$ cat src/rtl/uart_tx_arbiter_if.sv
// Bundle of the two requester byte streams and the shared uart_tx pins.
// master = requesters plus uart_tx side; slave = the arbiter itself.
interface uart_tx_arbiter_if;
    logic       req0_valid;
    logic [7:0] req0_data;
    logic       req0_last;
    logic       req0_ready;

    logic       req1_valid;
    logic [7:0] req1_data;
    logic       req1_last;
    logic       req1_ready;

    logic       tx_start;
    logic [7:0] tx_data;
    logic       tx_busy;

    logic [1:0] grant;
    logic       pkt_abort;

    modport master (
        output req0_valid, req0_data, req0_last,
        output req1_valid, req1_data, req1_last,
        output tx_busy,
        input  req0_ready, req1_ready,
        input  tx_start, tx_data, grant, pkt_abort
    );

    modport slave (
        input  req0_valid, req0_data, req0_last,
        input  req1_valid, req1_data, req1_last,
        input  tx_busy,
        output req0_ready, req1_ready,
        output tx_start, tx_data, grant, pkt_abort
    );
endinterface

$ cat src/rtl/uart_tx_arbiter.sv
// Packet-level round-robin arbiter sharing one uart_tx between two byte streams.
// A grant lasts from a packet's first byte to its last; a hold timeout reclaims a stalled link.
module uart_tx_arbiter #(
    parameter int HOLD_TIMEOUT = 1250000
) (
    input  logic               clk,
    input  logic               rst_n,
    uart_tx_arbiter_if.slave   bus
);

    localparam int CNT_W = (HOLD_TIMEOUT > 0) ? $clog2(HOLD_TIMEOUT + 1) : 1;
    localparam logic [CNT_W-1:0] CNT_LAST = (HOLD_TIMEOUT > 0) ? CNT_W'(HOLD_TIMEOUT - 1) : '0;
    localparam logic [CNT_W-1:0] CNT_MAX  = '1;

    typedef enum logic [2:0] {
        IDLE,
        START,
        GAP,
        WAIT,
        HOLD
    } state_t;

    state_t           state;
    state_t           state_nxt;
    logic [7:0]       tx_data_q;
    logic [7:0]       tx_data_nxt;
    logic             pkt_last_q;
    logic             pkt_last_nxt;
    logic [1:0]       grant_q;
    logic [1:0]       grant_nxt;
    logic             last_srv_q;
    logic             last_srv_nxt;
    logic [CNT_W-1:0] hold_cnt_q;
    logic [CNT_W-1:0] hold_cnt_nxt;
    logic             tx_start_q;
    logic             tx_start_nxt;
    logic             pkt_abort_q;
    logic             pkt_abort_nxt;
    logic             ready0;
    logic             ready1;
    logic             take;
    logic             sel1;
    logic             win1;
    logic             owner_valid;

    // Requester 1 wins only when it is alone or requester 0 was served last.
    assign win1        = bus.req1_valid && (!bus.req0_valid || !last_srv_q);
    assign owner_valid = grant_q[1] ? bus.req1_valid : bus.req0_valid;

    always_ff @(posedge clk or negedge rst_n) begin
        if (!rst_n) begin
            state       <= IDLE;
            tx_data_q   <= 8'h00;
            pkt_last_q  <= 1'b0;
            grant_q     <= 2'b00;
            last_srv_q  <= 1'b1;
            hold_cnt_q  <= '0;
            tx_start_q  <= 1'b0;
            pkt_abort_q <= 1'b0;
        end else begin
            state       <= state_nxt;
            tx_data_q   <= tx_data_nxt;
            pkt_last_q  <= pkt_last_nxt;
            grant_q     <= grant_nxt;
            last_srv_q  <= last_srv_nxt;
            hold_cnt_q  <= hold_cnt_nxt;
            tx_start_q  <= tx_start_nxt;
            pkt_abort_q <= pkt_abort_nxt;
        end
    end

    always_comb begin
        state_nxt     = state;
        tx_data_nxt   = tx_data_q;
        pkt_last_nxt  = pkt_last_q;
        grant_nxt     = grant_q;
        last_srv_nxt  = last_srv_q;
        hold_cnt_nxt  = hold_cnt_q;
        tx_start_nxt  = 1'b0;
        pkt_abort_nxt = 1'b0;
        ready0        = 1'b0;
        ready1        = 1'b0;
        take          = 1'b0;
        sel1          = 1'b0;

        case (state)
            IDLE: begin
                ready0 = bus.req0_valid && !win1;
                ready1 = win1;
                if (bus.req0_valid || bus.req1_valid) begin
                    take = 1'b1;
                    sel1 = win1;
                end
            end

            START: state_nxt = GAP;

            // tx_busy may still be low here because uart_tx flags busy a cycle late.
            GAP: state_nxt = WAIT;

            WAIT: begin
                if (!bus.tx_busy) begin
                    if (pkt_last_q) begin
                        last_srv_nxt = grant_q[1];
                        grant_nxt    = 2'b00;
                        state_nxt    = IDLE;
                    end else begin
                        hold_cnt_nxt = '0;
                        state_nxt    = HOLD;
                    end
                end
            end

            HOLD: begin
                ready0 = !grant_q[1];
                ready1 = grant_q[1];
                if (owner_valid) begin
                    take = 1'b1;
                    sel1 = grant_q[1];
                end else if (HOLD_TIMEOUT != 0 && hold_cnt_q == CNT_LAST) begin
                    pkt_abort_nxt = 1'b1;
                    last_srv_nxt  = grant_q[1];
                    grant_nxt     = 2'b00;
                    state_nxt     = IDLE;
                end else if (hold_cnt_q != CNT_MAX) begin
                    hold_cnt_nxt = hold_cnt_q + 1'b1;
                end
            end

            default: state_nxt = IDLE;
        endcase

        if (take) begin
            tx_data_nxt  = sel1 ? bus.req1_data : bus.req0_data;
            pkt_last_nxt = sel1 ? bus.req1_last : bus.req0_last;
            grant_nxt    = sel1 ? 2'b10 : 2'b01;
            tx_start_nxt = 1'b1;
            state_nxt    = START;
        end
    end

    // Ready is forced low while reset is held, even though the FSM sits in IDLE.
    assign bus.req0_ready = ready0 && rst_n;
    assign bus.req1_ready = ready1 && rst_n;
    assign bus.tx_start   = tx_start_q;
    assign bus.tx_data    = tx_data_q;
    assign bus.grant      = grant_q;
    assign bus.pkt_abort  = pkt_abort_q;

endmodule
$ cat src/flat_wrapper.sv
// flat-port wrapper written by rule: the top's interface ports become plain ports
module uart_tx_arbiter_flat 
#(
    parameter int HOLD_TIMEOUT = 1250000
)
  (clk, rst_n, bus_req0_valid, bus_req0_data, bus_req0_last, bus_req1_valid, bus_req1_data, bus_req1_last, bus_tx_busy, bus_req0_ready, bus_req1_ready, bus_tx_start, bus_tx_data, bus_grant, bus_pkt_abort);
  uart_tx_arbiter_if bus_i ();
  input  logic clk;
  input  logic rst_n;
  input wire logic [$bits(bus_i.req0_valid)-1:0] bus_req0_valid;
  input wire logic [$bits(bus_i.req0_data)-1:0] bus_req0_data;
  input wire logic [$bits(bus_i.req0_last)-1:0] bus_req0_last;
  input wire logic [$bits(bus_i.req1_valid)-1:0] bus_req1_valid;
  input wire logic [$bits(bus_i.req1_data)-1:0] bus_req1_data;
  input wire logic [$bits(bus_i.req1_last)-1:0] bus_req1_last;
  input wire logic [$bits(bus_i.tx_busy)-1:0] bus_tx_busy;
  output wire logic [$bits(bus_i.req0_ready)-1:0] bus_req0_ready;
  output wire logic [$bits(bus_i.req1_ready)-1:0] bus_req1_ready;
  output wire logic [$bits(bus_i.tx_start)-1:0] bus_tx_start;
  output wire logic [$bits(bus_i.tx_data)-1:0] bus_tx_data;
  output wire logic [$bits(bus_i.grant)-1:0] bus_grant;
  output wire logic [$bits(bus_i.pkt_abort)-1:0] bus_pkt_abort;
  assign bus_i.req0_valid = bus_req0_valid;
  assign bus_i.req0_data = bus_req0_data;
  assign bus_i.req0_last = bus_req0_last;
  assign bus_i.req1_valid = bus_req1_valid;
  assign bus_i.req1_data = bus_req1_data;
  assign bus_i.req1_last = bus_req1_last;
  assign bus_i.tx_busy = bus_tx_busy;
  assign bus_req0_ready = bus_i.req0_ready;
  assign bus_req1_ready = bus_i.req1_ready;
  assign bus_tx_start = bus_i.tx_start;
  assign bus_tx_data = bus_i.tx_data;
  assign bus_grant = bus_i.grant;
  assign bus_pkt_abort = bus_i.pkt_abort;
  uart_tx_arbiter #(.HOLD_TIMEOUT(HOLD_TIMEOUT)) u_core (.clk(clk), .rst_n(rst_n), .bus(bus_i));
endmodule
$ cat config.mk
export PLATFORM = ihp-sg13g2
export DESIGN_NAME = uart_tx_arbiter_flat
export DESIGN_NICKNAME = d
export VERILOG_FILES = /design/src/rtl/uart_tx_arbiter_if.sv /design/src/rtl/uart_tx_arbiter.sv /design/src/flat_wrapper.sv
export SDC_FILE = /design/constraint.sdc
export NUM_CORES = 1
export LEC_CHECK = 0
export BUFFER_PORTS_ARGS = -buffer_cell sg13g2_buf_1
export CORE_AREA = 18 18 102 105
export CTS_CLUSTER_SIZE = 6
export DETAILED_ROUTE_END_ITERATION = 6
export DIE_AREA = 0 0 120 123
export GPL_TIMING_DRIVEN = 0
export HOLD_SLACK_MARGIN = 0.05
export PLACE_DENSITY = 0.8
export SLEW_MARGIN = 30
export SYNTH_ARGS = -nofsm -noshare
export SYNTH_HDL_FRONTEND = slang
export SYNTH_SLANG_ARGS = --single-unit
$ cat constraint.sdc
create_clock -name clk -period 1.7 [get_ports clk]
set_clock_uncertainty 0.2 [all_clocks]
set_input_delay 0.17 -clock clk [delete_from_list [all_inputs] [get_ports clk]]
set_output_delay 0.17 -clock clk [all_outputs]
set_load 0.05 [all_outputs]
Word-level counts from Yosys, hierarchy flattened
Cells that the tools add are included.
{ "classes": {"n_addsub": 1, "eq_ne": 18, "muxes": 39, "n_reduce_logical": 17} }
{ "ops": {"columns": ["operator", "count"], "rows": [
  ["$mux W21", 5],
  ["$pmux W21 S2", 1],
  ["$add A21 B1 Y21 const B", 1],
  ["$eq A21 B21 Y1 const B", 1],
  ["$ne A21 B21 Y1 const B", 1],
  ["$mux W3", 5],
  ["$pmux W3 S5", 1],
  ["$mux W1", 14],
  ["$mux W2", 6],
  ["$pmux W1 S2", 5],
  ["$reduce_and A5 Y1", 2],
  ["$mux W8", 1],
  ["$ne A2 B1 Y1 const B", 4],
  ["$ne A2 B2 Y1 const B", 4],
  ["$eq A3 B2 Y1 const B", 2],
  ["$ne A3 B1 Y1 const B", 2],
  ["$ne A3 B2 Y1 const B", 2],
  ["$reduce_and A6 Y1", 1],
  ["$logic_and A1 B1 Y1", 4],
  ["$logic_not A1 Y1", 4],
  ["$pmux W2 S2", 1],
  ["$reduce_and A4 Y1", 1],
  ["$eq A3 B1 Y1 const B", 1],
  ["$eq A3 B3 Y1 const B", 1],
  ["4 further kinds", 5]
]} }
{ "word_totals": {"register_bits": 38, "inputBits": 23, "out_inout_bits": 14, "wordCells": 83} }

Longest topological paths before layout
Gate-level depths: netlist (run 1).
{ "depth": {"depth_word": 7, "mapped_depth": 9, "depth_no_buf": 6} }

Worst setup path after synthesis (run 1)
No wires, ideal clock.
{ "synth_path": {"path_type": "register to register", "start": "reg u_core.hold_cnt_q[0]", "end": "reg u_core.hold_cnt_q[19]", "setup_ns": 0.129, "t_arrival_ns": 1.262, "required_time_ns": 1.371, "path_slack_ns": 0.109, "stages_incl_launch_ff": 9, "n_path_buf": 2, "period_less_slack_ns": 1.591, "path_cell_list": "dfrbpq_1 -> nand4_1 -> or4_1 -> nor4_2 -> or2_1 -> buf_8 -> buf_16 -> o21ai_1 -> o21ai_1"} }
{ "synth_via": {"elab_chain_cells": 5, "word_cells_on_any_way": 10, "classes_between": "1 x add/sub; 4 x eq/ne; 4 x mux; 1 x reduce/logical"} }
{ "synth_rtl": {"columns": ["element", "line", "text"], "rows": [
  ["from (decl)", "uart_tx_arbiter.sv:33", "logic [CNT_W-1:0] hold_cnt_q;"],
  ["from (signal assigned)", "uart_tx_arbiter.sv:66", "hold_cnt_q <= hold_cnt_nxt;"],
  ["$add A21 B1 Y21", "uart_tx_arbiter.sv:126", "hold_cnt_nxt = hold_cnt_q + 1'b1;"],
  ["$mux W21", "uart_tx_arbiter.sv:125", "end else if (hold_cnt_q != CNT_MAX) begin"],
  ["$mux W21", "uart_tx_arbiter.sv:120", "end else if (HOLD_TIMEOUT != 0 && hold_cnt_q == CNT_LAST) begin"],
  ["$mux W21", "uart_tx_arbiter.sv:117", "if (owner_valid) begin"],
  ["$pmux W21 S2", "uart_tx_arbiter.sv:86", "case (state)"]
]} }
Several ways; a longest one is shown, not always the timed one. The select of a mux whose other input is x is not followed.
A chain may end at the register's enable or synchronous reset.

Worst setup path after layout (run 1)
{ "layout_path": {"start": "reg u_core.hold_cnt_q[2]", "end": "reg u_core.last_srv_q"} }
{ "layout_via": {"elab_chain_cells": 3} }
{ "layout_rtl": {"columns": ["element", "line", "text"], "rows": [
  ["$eq A21 B21 Y1", "uart_tx_arbiter.sv:120", null],
  ["$ne A2 B1 Y1 (no source line)", null, null],
  ["$reduce_and A5 Y1 (no source line)", null, null],
  ["to (signal assigned)", "uart_tx_arbiter.sv:65", "last_srv_q <= last_srv_nxt;"],
  ["to (decl)", "uart_tx_arbiter.sv:31", "logic last_srv_q;"]
]} }
Every way passes these cells.

==> results of run 1 <==
[metrics by stage]
step	utilization, %	std cells	hold slack (ns)
floorplan	-	232	0.0670
global placement	60.0	268	0.0917
detailed placement	61.4	282	0.0968
CTS	69.4	320	0.0607
global route	72.7	339	0.0623
finish	72.7	339	0.0569
[layer usage]
layer | global-route usage [%] | wire [microns]
Metal2 | 22.3 | 4820
Metal3 | 11.6 | 3460
Metal4 | 0.527 | 564
Metal5 | 0 | 75
[where the power goes]
group / internal (uW) / switching [uW] / total [uW]
registers: 1490 / 96.9 / 1590
logic: 406 / 555 / 960
clock network: 197 / 204 / 402
total: 2090 / 856 / 2950
[worst paths after layout]
check	startpoint	endpoint	slack, ns	cells after the start
max	u_core.hold_cnt_q[2]	u_core.last_srv_q	0.02	6
min	rst_n	u_core.hold_cnt_q[19]	0.06	2
max reg2reg	u_core.hold_cnt_q[2]	u_core.last_srv_q	0.02	6
min reg2reg	u_core.hold_cnt_q[8]	u_core.hold_cnt_q[8]	0.10	2
max in group asynchronous	rst_n	u_core.hold_cnt_q[10]	0.67	4
min in group clk	u_core.hold_cnt_q[8]	u_core.hold_cnt_q[8]	0.10	2
[flip-flops by register name, indices dropped and copies added (netlist names)]
signal                flops
u_core.bus.tx_data        8
u_core.last_srv_q         1
u_core.hold_cnt_q        21
u_core.pkt_last_q         1
u_core.bus.tx_start       1
u_core.state              3
u_core.bus.grant          2
u_core.bus.pkt_abort      1
[cell usage in the layout (no fill, tap or decap), types with 2 or more instances in the layout]
cell type,count
or2_1,3
dfrbpq_2,12
nand3_1,9
nor2_1,17
dlygate4sd3_1,20
a22oi_1,2
nor4_1,3
inv_1,7
nand2b_1,6
and2_1,6
nand2_1,21
nor2b_1,9
nor3_1,3
buf_2,4
a21o_1,2
buf_8,3
mux2_1,20
nand4_1,5
and3_1,2
nor4_2,5
buf_4,15
nor2_2,2
o21ai_1,34
nand3b_1,4
buf_1,70
a21oi_1,15
dfrbpq_1,26
or4_1,3
nand2_2,3
[logic make-up (layout without fill, tap and decap cells)]
group	count (synthesis)	in the layout
flip-flops	38	38
AND/OR/NAND/NOR	106	106
buffers and inverters	14	121
AO/OA/AOI/OAI	54	54
multiplexers	20	20
[final cells by class]
| cell class | instances | area share (%) |
|---|---|---|
| plain buffers | 8 | 2.84 |
| repair buffers | 96 | 18.4 |
| multi-input cells | 180 | 37.9 |
| clock buffers | 9 | 2.59 |
| clock inverters | 2 | 0.216 |
| flip-flops and latches | 38 | 37.3 |
| inverters | 6 | 0.683 |
[repair_timing]
item,in CTS,in global routing
hold buffers,20,0
hold endpoints to repair,13,0
setup buffers,7,19
pin swaps,5,12
setup endpoints to repair,29,30
gates resized for setup,10,21
[critical path, stage by stage, from the launching register on]
cell and delay (ns):
dfrbpq_2 0.20, nand3_1 0.13, or4_1 0.26, nor4_1 0.28
nor2_1 0.19, nor2_1 0.12, mux2_1 0.18
==> flow_summary.ini, run 1 <==
[route]
detail_route.first_pass.iterations = 4
ant_nets = 0
vias = 2145
drcViolationCount = 0
post_drt_wl_per_cell_microns = 26.3
routed_wl_microns = 8920
drtIter0Drc = 165
drt-vias-per-instance = 6.33

[die]
initial_core_util_pct = 56.2
dieArea_sq_um = 14800
die_h_microns = 123
rows = 22
core_area_sq_um = 6950
pin_count = 37
well_tap_count = 0
die_w_microns = 120

[placed_design]
dp_hpwl_microns = 5720
place_ws_ns = -0.341
placed_area_sq_um = 4270
gp_congestion = 0.554
portBuffers = 36

[timing]
setup_viol = 0
timing.setup.tns_ns = 0
finalCritPeriodShare_pct = 99.1
drv_fanout = 0
max_freq_ghz = 0.594
slew_viol_final = 0
hold_viol = 0
slew_headroom_pct = 89.0
finalCriticalPeriod_ns = 1.68
worstMarginPinSlew_ns = 0.276
worst_slack_ns = 0.0160

[yosys]
syn-num-nets = 255
postSynthCellCount = 232
synth.distinct_cells = 30
synth_top_flop_cell = dfrbpq_1
synth_top_area_cell = dfrbpq_1
yosysTopAreaCellShare_pct = 47.7
synth_comb_area_leader = simple AND/OR/NAND/NOR gates
synth_warnings = 1
synth_area_leaders = dfrbpq_1 48%, mux2_1 9.3%, o21ai_1 7.9%
synth_compound_area_share_pct = 12.8
synth_mux_area_share_pct = 9.29
post-synth-top-count-cell = dfrbpq_1
synthSimpleGateAreaFrac_pct = 25.7
synth-xor-area-share_pct = 0
synth_area_per_cell_sq_um = 16.8
synth_seq_area_share_pct = 47.7
synth_commonest_cells = 38 x dfrbpq_1, 34 x o21ai_1, 22 x nand2_1
syn_area_sq_um = 3900
synth-seq-cells = 38

[outcome]
status = finished, final reports clean

[pwr]
power_leakage_uw = 0.154
p_total_uw = 2950
ir_drop_v = 0.00955
p_per_area_nw_per_um2 = 584

[setup_path]
end_kind = register
critPathArrivalTime_ns = 1.59
worstPathMaxFanout = 4
start_kind = register
path_class = register to register
required_ns = 1.61

[job]
maxCapViolations = 0

[finish]
drive_gt1_share_pct = 15.3
ff_latch_area_sq_um = 1880
num_antenna_cells = 0
nets = 362
area_growth_pct = 29.3
fillers = 307
final_design_area_no_fill_sq_um = 5050
multi_input_area_sq_um = 1910

[grt]
grt_pass1_wl_microns = 13600
grt_overflow = 0
grt_start_max_net_pins = 9
grt.total_usage_pct = 8.32
antenna_found_initial = 0
first_global_vias = 2024

[cts]
clk_pin_slew_ns = 0.04
cts_made_buffers = 9
clkLatencyLatePin_ns = 0.22
clk_path_buf_depth = 2
htree_levels = 3
root_buffer = buf_4
cts.sinks = 38
cts_tree = built

[min_path]
hold_path_class = input pin to asynchronous set/reset pin
Power figures use the tool's default switching activity.
==> run 2, diff against run 1 <==
--- a/config.mk
+++ b/config.mk
@@ -5,7 +5,7 @@
 export SDC_FILE = /design/constraint.sdc
 export NUM_CORES = 1
 export LEC_CHECK = 0
-export BUFFER_PORTS_ARGS = -buffer_cell sg13g2_buf_1
+export BUFFER_PORTS_ARGS = -buffer_cell sg13g2_buf_2
 export CORE_AREA = 18 18 102 105
 export CTS_CLUSTER_SIZE = 6
 export DETAILED_ROUTE_END_ITERATION = 6
==> run 2 against run 1 <==
Wire length fell by 7.9%. Flip-flop and latch count stayed put. Hold slack gained 0.020 ns. Setup slack better by 0.045 ns. Cell count is 2.9% lower. Global-route usage shrank 0.53 points. Clock power decreased by 1%. Fmax grew 2.8%. Non-clock buffer count down 10. Sequential share of layout area barely moved. Critical endpoint is now u_core.hold_cnt_q[9]. Largest cell class unchanged.
==> flow_summary.ini, run 2 (synthesized netlist as in run 1, its figures left out) <==
[cts]
cts.sinks = 38
cts_tree = built
cts_made_buffers = 9
root_buffer = buf_4
htree_levels = 3
clkLatencyLatePin_ns = 0.22
clk_pin_slew_ns = 0.04
clk_path_buf_depth = 2

[setup_path]
critical_path.top_delay_family = buffers and inverters
slowest_delay_ns = 0.36
required_ns = 1.59
worstPathMaxFanout = 6
rr_worst_depth = 9
path_class = input pin to register
critPathArrivalTime_ns = 1.53
r2r-start = u_core.state[1]
start_kind = input pin
end_kind = register
cp_slowest_cell = dlygate4sd3_1
cp_common_cell = buf_2
cp_num_buf_inv = 4
r2r-end = u_core.hold_cnt_q[9]
rrSetupSlack_ns = 0.08
path_cells = dlygate4sd3_1 > buf_2 > mux2_1 > nor2_2 > a21oi_2 > nor4_2 > buf_4 > buf_2 > nand2_1 > o21ai_1

[timing]
slew_headroom_pct = 88.0
slew_viol_final = 0
worst_slack_ns = 0.0615
worstMarginPinSlew_ns = 0.300
max_freq_ghz = 0.610
setup_viol = 0
hold_viol = 0
drv_fanout = 0
finalCritPeriodShare_pct = 96.4
finalCriticalPeriod_ns = 1.64

[placed_design]
gp_congestion = 0.543
dp_hpwl_microns = 5530
portBuffers = 36
place_ws_ns = -0.308

[route]
dr_wl_metal4_microns = 645
detail_route.first_pass.iterations = 5
wl_metal2_microns = 4210
drcViolationCount = 0
post_drt_wl_per_cell_microns = 25.0
routed_wl_microns = 8210
vias = 2063
drtIter0Drc = 162
drt-vias-per-instance = 6.27
ant_nets = 0
wl_metal3_microns = 3320

[die]
core_area_sq_um = 6950
die_h_microns = 123
die_w_microns = 120
dieArea_sq_um = 14800
initial_core_util_pct = 56.2
well_tap_count = 0
rows = 22
pin_count = 37

[finish]
drive_gt1_share_pct = 26.4
final_cell_mix = 42 x buf_2, 34 x o21ai_1, 27 x dfrbpq_1, 23 x buf_1, 22 x nand2_1
largest_register = u_core.hold_cnt_q
final_common_cell = buf_2
nets = 352
area_growth_pct = 29.0
fin_util_pct = 72.5
largest_reg_flops = 21
num_antenna_cells = 0

[grt]
grt_pass1_wl_microns = 12700
antenna_found_initial = 0
first_global_vias = 2000
grt.total_usage_pct = 7.79
grt_start_max_net_pins = 9
grt_overflow = 0

[pwr]
ir_drop_v = 0.0207
power_leakage_uw = 0.159
p_per_area_nw_per_um2 = 586

[job]
maxCapViolations = 0

[outcome]
status = finished, final reports clean

[min_path]
hold_path_class = input pin to asynchronous set/reset pin
[run 2: cell count changes in the layout (fill, tap and decap cells not counted)]
cell	previous run	this run
dfrbpq_1	26	27
nor2_2	2	3
nor2_1	17	16
buf_1	70	23
buf_2	4	42
nand2_2	3	2
dfrbpq_2	12	11
dlygate4sd3_1	20	21
buf_4	15	13
nand2_1	21	22
[run 2: worst max-delay path by stage]
stage	start	endpoint	depth (start not counted)
floorplan	u_core.hold_cnt_q[0]	u_core.hold_cnt_q[19]	8
global placement	u_core.state[1]	u_core.hold_cnt_q[19]	6
detailed placement	u_core.hold_cnt_q[0]	u_core.hold_cnt_q[14]	9
CTS	u_core.hold_cnt_q[9]	u_core.hold_cnt_q[17]	9
global route	u_core.hold_cnt_q[0]	u_core.hold_cnt_q[18]	7
finish	bus_req0_valid	u_core.hold_cnt_q[9]	10
[run 2: where the power goes]
group / total, uW / internal [uW] / switching [uW]
Combinational: 972 / 430 / 541
Clock: 396 / 197 / 198
Sequential: 1580 / 1490 / 93.6
[run 2: final cells by class]
cell class                      count  area, sq um
Clock inverter                      2         10.9
Timing Repair Buffer               86          922
Fill cell                         296         1910
Inverter                            6         34.5
Sequential cell                    38         1880
Buffer                              8          143
Multi-Input combinational cell    180         1910
Clock buffer                        9          131
[run 2: worst reg2reg max path: cells and delay by family, from the launching register on]
| kind | cells | stage delay (ns) |
|---|---|---|
| buf+inv | 3 | 0.36 |
| flops | 1 | 0.24 |
| compound gates | 2 | 0.24 |
| simple gates | 4 | 0.46 |
[run 2: what timing repair did]
action | CTS | global route
endpoints found under the setup margin | 25 | 26
setup buffers | 5 | 10
resized for setup | 9 | 21
hold buffers | 20 | 1
endpoints found under the hold margin | 13 | 1
pin swaps | 6 | 11
[run 2: routing by layer]
layer | track usage [%] | up-vias | part of all wire (%)
Metal3 | 11.4 | 88 | 40
Metal2 | 20.3 | 918 | 51
Metal5 | 0 | - | 0.51
Metal4 | 0.341 | 5 | 7.9
Metal1 | - | 1052 | -
[run 2: stage by stage]
| stage | instance area, sq um | setup TNS, ns | hold WS, ns | cells | total power, uW |
|---|---|---|---|---|---|
| 2_1_floorplan | 3900 | 0 | 0.0670 | 232 | 2220 |
| 3_3_place_gp | 4230 | -0.542 | 0.0927 | 268 | 2440 |
| 3_5_place_dp | 4330 | -3.07 | 0.0928 | 282 | 2480 |
| 4_1_cts | 4870 | 0 | 0.0532 | 318 | 2920 |
| 5_1_grt | 5040 | -0.000519 | 0.0786 | 329 | 3080 |
| 6_report | 5040 | 0 | 0.0767 | 329 | 2950 |
